===== src/rtl/interrupt_ctrl_pkg.sv =====
// Shared constants for the interrupt controller: source bit indices,
// default register addresses and the default number of implemented sources.
package interrupt_ctrl_pkg;

  localparam int unsigned IRQ_VBLANK = 0;
  localparam int unsigned IRQ_STAT   = 1;
  localparam int unsigned IRQ_TIMER  = 2;
  localparam int unsigned IRQ_SERIAL = 3;
  localparam int unsigned IRQ_JOYPAD = 4;

  localparam logic [15:0] IF_ADDR_DEF = 16'hFF0F;
  localparam logic [15:0] IE_ADDR_DEF = 16'hFFFF;
  localparam int unsigned NUM_IRQ_DEF = 5;

endpackage


===== src/rtl/irq_edge_det.sv =====
// Per-bit rising-edge detector. Reset loads the current level so a source
// already high when reset is released does not produce an edge.
module irq_edge_det #(
  parameter int unsigned WIDTH = 5
) (
  input  logic             clk,
  input  logic             rst,
  input  logic [WIDTH-1:0] level_i,
  output logic [WIDTH-1:0] rise_o
);

  logic [WIDTH-1:0] prev_q;
  logic [WIDTH-1:0] prev_d;

  // Next previous-level value and rising-edge decode
  always_comb begin
    prev_d = level_i;
    rise_o = level_i & ~prev_q;
  end

  // Previous-level register
  always_ff @(posedge clk) begin
    if (rst) begin
      prev_q <= level_i;
    end else begin
      prev_q <= prev_d;
    end
  end

endmodule


===== src/rtl/interrupt_ctrl.sv =====
// Interrupt flag / enable register pair with CPU read-write access,
// edge-triggered source capture and per-vector acknowledge.
module interrupt_ctrl
  import interrupt_ctrl_pkg::*;
#(
  parameter logic [15:0] IF_ADDR = IF_ADDR_DEF,
  parameter logic [15:0] IE_ADDR = IE_ADDR_DEF,
  parameter int unsigned NUM_IRQ = NUM_IRQ_DEF
) (
  input  logic               CLK,
  input  logic               SYNC_RES,
  input  logic [15:0]        A,
  input  logic [7:0]         DIN,
  input  logic               WR,
  input  logic               RD,
  output logic [7:0]         DOUT,
  output logic               DOUT_OE,
  input  logic [NUM_IRQ-1:0] INT_REQ,
  input  logic [7:0]         CPU_IRQ_ACK,
  output logic [7:0]         CPU_IRQ_TRIG,
  output logic               IRQ_ANY
);

  logic [NUM_IRQ-1:0] edge_s;
  logic [NUM_IRQ-1:0] if_q, if_d, if_base_s;
  logic [7:0]         ie_q, ie_d;
  logic [7:0]         dout_q, dout_d;
  logic               dout_oe_q, dout_oe_d;
  logic               wr_if_s, wr_ie_s, rd_if_s, rd_ie_s;
  logic [7:0]         if_rd_val_s;
  logic [7:0]         trig_s;

  irq_edge_det #(.WIDTH(NUM_IRQ)) u_edge_det (
    .clk     (CLK),
    .rst     (SYNC_RES),
    .level_i (INT_REQ),
    .rise_o  (edge_s)
  );

  // Register next-state: a new edge beats an acknowledge, which beats a write
  always_comb begin
    wr_if_s = WR & (A == IF_ADDR);
    wr_ie_s = WR & (A == IE_ADDR);
    rd_if_s = RD & (A == IF_ADDR);
    rd_ie_s = RD & (A == IE_ADDR);

    if (wr_if_s) begin
      if_base_s = DIN[NUM_IRQ-1:0];
    end else begin
      if_base_s = if_q;
    end
    if_d = (if_base_s & ~CPU_IRQ_ACK[NUM_IRQ-1:0]) | edge_s;

    if (wr_ie_s) begin
      ie_d = DIN;
    end else begin
      ie_d = ie_q;
    end

    // Unimplemented flag bits read back as ones
    if_rd_val_s = 8'hFF;
    if_rd_val_s[NUM_IRQ-1:0] = if_q;

    if (rd_if_s) begin
      dout_d    = if_rd_val_s;
      dout_oe_d = 1'b1;
    end else if (rd_ie_s) begin
      dout_d    = ie_q;
      dout_oe_d = 1'b1;
    end else begin
      dout_d    = dout_q;
      dout_oe_d = 1'b0;
    end
  end

  // Pending-and-enabled vector, driven straight from the registers
  always_comb begin
    trig_s = 8'h00;
    trig_s[NUM_IRQ-1:0] = if_q & ie_q[NUM_IRQ-1:0];
  end

  // State registers with synchronous reset
  always_ff @(posedge CLK) begin
    if (SYNC_RES) begin
      if_q      <= '0;
      ie_q      <= 8'h00;
      dout_q    <= 8'h00;
      dout_oe_q <= 1'b0;
    end else begin
      if_q      <= if_d;
      ie_q      <= ie_d;
      dout_q    <= dout_d;
      dout_oe_q <= dout_oe_d;
    end
  end

  assign DOUT         = dout_q;
  assign DOUT_OE      = dout_oe_q;
  assign CPU_IRQ_TRIG = trig_s;
  assign IRQ_ANY      = |trig_s;

endmodule

===== config.mk =====
export PLATFORM = ihp-sg13g2
export DESIGN_NAME = interrupt_ctrl
export DESIGN_NICKNAME = d
export VERILOG_FILES = /design/src/rtl/interrupt_ctrl_pkg.sv /design/src/rtl/irq_edge_det.sv /design/src/rtl/interrupt_ctrl.sv
export SDC_FILE = /design/constraint.sdc
export NUM_CORES = 1
export LEC_CHECK = 0
export BUFFER_PORTS_ARGS = -buffer_cell sg13g2_buf_2
export CAP_MARGIN = 20
export CORE_UTILIZATION = 34
export CTS_CLUSTER_DIAMETER = 40
export DETAILED_ROUTE_END_ITERATION = 6
export PLACE_DENSITY = 0.59
export SYNTH_ARGS = -nofsm -noshare
export SYNTH_HDL_FRONTEND = slang
export SYNTH_SLANG_ARGS = --single-unit

===== constraint.sdc =====
create_clock -name CLK -period 1.7 [get_ports CLK]
set_input_delay 0.17 -clock CLK [delete_from_list [all_inputs] [get_ports CLK]]
set_output_delay 0.17 -clock CLK [all_outputs]
set_load 0.03 [all_outputs]

[Word-level counts from Yosys, hierarchy flattened]
Index checks and enable logic that the tools add are counted.
Operators by class
  equality and inequality tests: 2
  bitwise logic cells: 10
  reduce and logical (&&, ||, !) cells: 2
  muxes and demuxes: 5
Operators by type and width (count)
  $eq 16x16->1 const B: 2
  $mux 8: 2
  $and 5x5->5: 3
  $not 5->5: 2
  $mux 5: 1
  $or 5x5->5: 1
  $reduce_or 5->1: 1
  $and 1x1->1: 4
  $mux 1: 2
  $reduce_bool 2->1: 1
Storage, ports and cells
  output and inout port bits: 18
  word-level logic and storage cells: 24
  register bits: 27

[Logic depth before layout (Yosys ltp)]
Gate-level depths: netlist of the first run.
  word-level depth: 5
  depth in mapped cells: 6

[Modules after synthesis]
A second synthesis of the first run with hierarchy kept.
Second synthesis, totals
  cell total of the unflattened synthesis: 178
  area total of the unflattened synthesis: 2732.4 um^2
By module, submodules not included
  interrupt_ctrl: times used 1, cells an instance 167, area an instance 2416.7 um^2, sequential area each 1077.8 um^2
  irq_edge_det: times used 1, cells an instance 11, area an instance 315.7 um^2, sequential area each 244.9 um^2

[Worst setup path before layout of the first run]
OpenSTA, ideal clock, no wires.
  path kind: input-to-reg
  from: input A[15]
  to: register dout_q[0] (netlist: DOUT[0])
  path buffers: 2
  stages: 6
  arrival time: 866 ps
  setup time: 138 ps
  path slack: 696 ps
  cells stage by stage: and4_1 and4_1 buf_8 o21ai_1 buf_4 a221oi_1
On the way
  word-level cells in the longest chain between the ends: 3
RTL lines
  start, declared: line interrupt_ctrl.sv:12  | input logic [15:0] A,
  $eq 16x16->1 (on tied branches): line interrupt_ctrl.sv:44, interrupt_ctrl.sv:45
  $and 1x1->1 (on tied branches): line interrupt_ctrl.sv:44, interrupt_ctrl.sv:45
  $mux 8 or $reduce_bool 2->1 (tied branches)
  end signal, assigned: line interrupt_ctrl.sv:92  | dout_q <= dout_d;
  end, declared: line interrupt_ctrl.sv:27  | logic [7:0] dout_q, dout_d;
Several ways; a longest one is shown, not always the timed one.
A chain may end at the register's enable or synchronous reset.

[Worst setup path in the final report of the first run]
  from: input A[15]
  to: register if_q[2]
On the way
  word-level cells in the longest chain between the ends: 5
RTL lines
  $eq 16x16->1: line interrupt_ctrl.sv:42  | wr_if_s = WR & (A == IF_ADDR);
  $and 1x1->1: line interrupt_ctrl.sv:42
  $mux 5: line interrupt_ctrl.sv:47  | if (wr_if_s) begin
  $and 5x5->5: line interrupt_ctrl.sv:52  | if_d = (if_base_s & ~CPU_IRQ_ACK[NUM_IRQ-1:0]) | edge_s;
  $or 5x5->5: line interrupt_ctrl.sv:52
  end signal, assigned: line interrupt_ctrl.sv:90  | if_q <= if_d;
  end, declared: line interrupt_ctrl.sv:25  | logic [NUM_IRQ-1:0] if_q, if_d, if_base_s;
Every way passes these cells.

==> impl_metrics.csv, run 1 <==
group,metric,value,unit
yosys,synth-compound-area-share,14.9,%
die,fp.dieArea,14600,sq um
yosys,synth.distinct_cells,21,
yosys,synthSimpleGateAreaFrac,24.2,%
global_routing,grt_max_degree,9,
final_layout,antenna_cells,0,
setup_path,worst_setup_path_start_kind,"primary input",
final_layout,drive_gt1_share,24.9,%
place,port_buffers,52,
setup_path,required,1.77,ns
clock_tree,cts_setup_buffers,0,
yosys,ys_warn_count,1,
setup_path,end_kind,"flop",
yosys,synth_seq_cells,27,
sta,finalCritPeriodShare,59.2,%
pwr,power-per-cell-area,369,nW/um^2
place,pre_cts_slack,0.479,ns
yosys,ys_seq_area_share,52.7,%
pwr,combPwrFrac,6.0,%
pwr,p_int,0.00101,W
job,drv_cap,0,
sta,drv_fanout,0,
detailed_routing,wl_per_cell,23.0,um
sta,rsz0062_at_grt,"no",
sta,hold_viol_final,0,
sta,fin_setup_tns,0,ns
clock_tree,post_cts_resized,0,
worst_hold_path,hp-class,"in2reg",
yosys,syn_area_per_cell,16.8,sq um
die,rows,22,
setup_path,crit_family,"simple AND/OR/NAND/NOR gates",
final_layout,ff_latch_area,1320,sq um
setup_path,cp.arrival,1.08,ns
sta,finalClockSkew,0.00341,ns
detailed_routing,viasPerCell,5.30,
global_routing,grt_busiest_layer,"Metal2",
pwr,seqPwrFrac,73.3,%
clock_tree,hold_buffers,0,
clock_tree,cts_max_level,2,
place,dpl.hpwl,4490,um
sta,final-setup-viol-count,0,
global_routing,grt_pass1_wl,8390,um
detailed_routing,vias,1235,
global_routing,grt_overflow,0,
clock_tree,cts_tree,"done",
sta,fmax,994,MHz
die,chipHeight,121,um
global_routing,use_metal4,0,%
final_layout,final_nets,275,
global_routing,grt_usage,5.22,%
pwr,clockPowerShare,20.8,%
setup_path,cp_slowest_stage_delay,0.30,ns
yosys,synthXorXnorAreaFrac,0,%
sta,max_slew_margin,85.5,%
yosys,synth_comb_area_leader,"simple AND/OR/NAND/NOR gates",
setup_path,crit_type,"in2reg",
global_routing,first_global_vias,1362,
yosys,netlist_instances,149,
place,gp_congestion,0.495,
sta,worst_slack,0.694,ns
detailed_routing,totalWireLength,5360,um
clock_tree,clock_latency,0.19,ns
final_layout,syn2layout_area_growth,28.1,%
setup_path,critical_path_buf_inv_count,2,
detailed_routing,drt_first_pass_iters,4,
clock_tree,clkSinkCount,27,
pwr,switching_share,14.9,%
yosys,synth_top_area_share,52.7,%
clock_tree,cts_root_buf,"buf_4",
die,start_util,35.3,%
clock_tree,cts.clk_slew.worst_paths,0.05,ns
final_layout,fillers,458,
global_routing,grt_util_metal2,12.5,%
die,core-area,7110,sq um
die,nWellTaps,0,
detailed_routing,ant_nets,0,
yosys,syn_area,2510,sq um
detailed_routing,first_iter_violations,61,
setup_path,path_max_fanout,5,
final_layout,multi_input_area,980,sq um
run_status,outcome,"completed",
pwr,leakage,251,nW
yosys,muxShareOfSynthArea,0,%
global_routing,use_metal3,8.82,%
die,die_w,121,um
setup_path,path_cells,"buf_2 > and4_1 > nand4_1 > buf_1 > o21ai_1 > nand3_1",
clock_tree,cts_made_buffers,5,
clock_tree,cts_buffer_depth,2,
sta,min_period,1.01,ns
sta,report.final.slew_viol_count,0,
setup_path,slowest_stage,"nand4_1",
die,ios,59,
sta,timing.hold.ws,0.0657,ns
pwr,power_switching,0.000177,W
yosys,synth_area_leaders,"dfrbpq_1 (53%), o21ai_1 (6.9%), and2_1 (4.7%)",
yosys,yosysTopAreaCell,"dfrbpq_1",
pwr,vdd_drop_max,0.00301,V
global_routing,antenna_found_initial,0,
detailed_routing,drc,0,
sta,worst_pin_slew,0.364,ns
-- sequential cells by signal, indices dropped and copies added (netlist names) --
name,flops
DOUT,8
DOUT_OE,1
ie_q,8
if_q,5
u_edge_det.prev_q,5
-- final cells by class --
cell class	instances	share of cell area, %
clock inverters	1	0.169
clock buffers	5	2.26
flip-flops and latches	27	41.2
tie cells	30	6.78
multi-input cells	95	30.5
inverters	13	2.20
repair buffers	62	16.9
-- synthesized netlist by cell type --
| library cell | count |
|---|---|
| nand4_1 | 7 |
| nor2_1 | 8 |
| buf_1 | 8 |
| a221oi_1 | 8 |
| and2_1 | 13 |
| and4_1 | 6 |
| or4_1 | 1 |
| nand3_1 | 13 |
| o21ai_1 | 19 |
| buf_8 | 1 |
| tiehi | 1 |
| nand2b_1 | 4 |
| a21o_1 | 1 |
| nor4_2 | 1 |
| nand3b_1 | 6 |
| a21oi_1 | 8 |
| buf_2 | 1 |
| dfrbpq_1 | 27 |
| inv_1 | 13 |
| buf_4 | 2 |
| tielo | 1 |
-- cells in the final DEF, fill, tap and decap left out, types with 7 or more instances in the layout --
cell / count
nand4_1: 7
inv_1: 14
dfrbpq_1: 27
nand3_1: 13
o21ai_1: 19
tiehi: 27
nor2_1: 8
buf_1: 10
a21oi_1: 8
buf_2: 52
a221oi_1: 8
and2_1: 13
-- per-layer routing --
layer	up-vias	wire (um)
Metal5	-	0
Metal4	0	5
Metal3	4	2500
Metal2	537	2850
Metal1	694	-
-- final timing paths --
kind	startpoint	end	slack, ns	depth (start not counted)
min reg2reg	DOUT[4]	DOUT[4]	0.31	2
min	INT_REQ[2]	u_edge_det.prev_q[2]	0.07	1
max reg2reg	ie_q[1]	DOUT[1]	1.06	3
max	A[15]	if_q[2]	0.69	6
-- power groups by stage --
stage,clock (W),sequential (W),combinational (W)
6_report,0.000246,0.000869,0.0000710
5_1_grt,0.000284,0.000868,0.0000792
4_1_cts,0.000257,0.000868,0.0000699
3_5_place_dp,0,0.000881,0.0000697
3_3_place_gp,0,0.000881,0.0000685
2_1_floorplan,0,0.000879,0.0000324
-- logic make-up (layout without fill, tap and decap cells) --
group | after synthesis | in the layout
compound gates | 36 | 36
buf+inv | 25 | 81
flops | 27 | 27
other cells | 2 | 30
simple gates | 59 | 59
-- stage by stage --
step / std cells / total power [W] / util (%) / area (sq um)
after global placement: 227 / 0.000949 / 44.1 / 3140
after floorplan: 177 / 0.000912 / - / 2710
after CTS: 233 / 0.00120 / 45.2 / 3210
after global routing: 233 / 0.00123 / 45.2 / 3210
after detailed placement: 227 / 0.000951 / 44.1 / 3140
final: 233 / 0.00119 / 45.2 / 3210
-- worst reg2reg max path: stages, from the launching register on --
cell and delay [ns]:
dfrbpq_1 0.20, and2_1 0.09, o21ai_1 0.06, a221oi_1 0.16
Note: power is estimated with default switching activity, not from simulation.
==> inputs of run 2 (changes only) <==
==> constraint.sdc (replaced) <==
create_clock -name CLK -period 1 [get_ports CLK]
set_input_delay 0.1 -clock CLK [delete_from_list [all_inputs] [get_ports CLK]]
set_output_delay 0.1 -clock CLK [all_outputs]
set_load 0.03 [all_outputs]
==> run 2 against run 1 <==
Final cell count up 5.6%. Worst hold slack better by 0.014 ns. Critical endpoint is now IRQ_ANY. Clock power up 68%. Clock skew up 0.00064 ns. Largest cell class unchanged. Global-route usage about the same. Register-to-register slack worse by 0.68 ns.
==> impl_metrics.csv, run 2 (synthesized netlist as in run 1, its figures left out) <==
group,metric,value,unit
final_layout,final_area,3390,sq um
detailed_routing,route.metal4.wl,55,um
final_layout,antenna_cells,0,
sta,final-setup-viol-count,0,
global_routing,grt_max_degree,9,
sta,rsz0062_at_grt,"no",
worst_hold_path,hp-class,"in2reg",
place,postPlaceCellArea,3230,sq um
setup_path,path_max_fanout,3,
sta,drv_fanout,0,
detailed_routing,vias,1261,
die,start_util,35.3,%
final_layout,layout_commonest_cell,"buf_2",
job,drv_cap,0,
detailed_routing,wl_metal3,2460,um
setup_path,worst_setup_path_start_kind,"flop",
global_routing,grt_overflow,0,
final_layout,utilization,47.7,%
detailed_routing,drt_first_pass_iters,4,
sta,report.final.slew_viol_count,0,
final_layout,fillers,451,
global_routing,antenna_found_initial,0,
die,core-area,7110,sq um
clock_tree,cts_tree,"done",
clock_tree,cts_setup_buffers,0,
final_layout,final_nets,288,
clock_tree,post_cts_resized,0,
detailed_routing,totalWireLength,5370,um
sta,hold_viol_final,0,
clock_tree,cts_made_buffers,5,
clock_tree,cts_max_level,2,
detailed_routing,viasPerCell,5.13,
clock_tree,cts_buffer_depth,2,
sta,max_slew_margin,91.2,%
detailed_routing,metal2_length,2850,um
sta,min_period,0.896,ns
sta,finalCritPeriodShare,89.6,%
place,dpl.hpwl,4540,um
die,chipHeight,121,um
final_layout,syn2layout_area_growth,35.0,%
setup_path,end_kind,"output port",
sta,worst_pin_slew,0.220,ns
die,rows,22,
sta,fmax,1120,MHz
global_routing,first_global_vias,1369,
global_routing,grt_usage,5.18,%
sta,finalClockSkew,0.00405,ns
setup_path,required,0.90,ns
setup_path,cp.arrival,0.80,ns
clock_tree,cts.clk_slew.worst_paths,0.05,ns
detailed_routing,first_iter_violations,61,
pwr,power-per-cell-area,598,nW/um^2
die,fp.dieArea,14600,sq um
clock_tree,cts_root_buf,"buf_4",
sta,timing.hold.ws,0.0797,ns
detailed_routing,drc,0,
place,gp_congestion,0.494,
die,nWellTaps,0,
global_routing,grt_pass1_wl,8320,um
run_status,outcome,"completed",
clock_tree,clkSinkCount,27,
detailed_routing,wl_per_cell,21.8,um
final_layout,drive_gt1_share,26.4,%
detailed_routing,ant_nets,0,
clock_tree,clock_latency,0.19,ns
final_layout,finalNonFillerCells,246,
place,place_inst,235,
place,port_buffers,52,
final_layout,layout_common_cells,"buf_2 (57), dfrbpq_1 (27), tiehi (27)",
pwr,vdd_drop_max,0.00396,V
die,ios,59,
pwr,leakage,245,nW
setup_path,crit_type,"reg2out",
die,die_w,121,um
run 2: cell types whose count changed in the layout (fill, tap and decap cells not counted), sizes merged:
cell / change
buf: +8
dlygate4sd3: +5
run 2: cell type report:
class | instances | area, sq um | share of cell area [%]
repair buffers | 75 | 717 | 21.2
flip-flops and latches | 27 | 1320 | 39.1
clock inverters | 1 | 5.44 | 0.161
clock buffers | 5 | 72.6 | 2.14
multi-input cells | 95 | 980 | 28.9
inverters | 13 | 70.8 | 2.09
tie cells | 30 | 218 | 6.43
run 2: final timing paths:
kind	start	endpoint	slack, ns	depth (start not counted)
setup / recovery	if_q[1]	IRQ_ANY	0.10	4
hold / removal	DIN[5]	ie_q[5]	0.08	3
setup reg to reg	ie_q[1]	DOUT[1]	0.38	3
hold reg to reg	DOUT[6]	DOUT[6]	0.31	2
run 2: worst max-delay path, cell delays in order (launching register included):
cell,delay [ns]
dfrbpq_1,0.20
and2_1,0.10
nor2_1,0.08
nand3b_1,0.10
buf_2,0.13
run 2: metal layers:
| metal | track usage [%] | share of wire [%] | up-vias |
|---|---|---|---|
| Metal3 | 8.57 | 46 | 11 |
| Metal1 | - | - | 717 |
| Metal2 | 12.6 | 53 | 533 |
| Metal4 | 0 | 1.0 | 0 |
| Metal5 | 0 | 0 | - |
run 2: repair_timing:
action,CTS,global route
setup endpoints to repair,0,0
hold buffers,5,0
endpoints found under the hold margin,5,0
run 2: power by group:
part           switching (W)  internal [W]  total (W)
combinational      0.0000655     0.0000689   0.000135
sequential        0.00000651       0.00147    0.00148
clock               0.000225      0.000188   0.000413
run 2: through the flow:
step	power, W	setup TNS (ns)	setup WS [ns]
CTS	0.00204	0	0.0686
floorplan	0.00155	0	0.0660
global placement	0.00162	0	0.0108
detailed placement	0.00162	-0.0722	-0.0262
global route	0.00210	0	0.0179
finish	0.00202	0	0.104
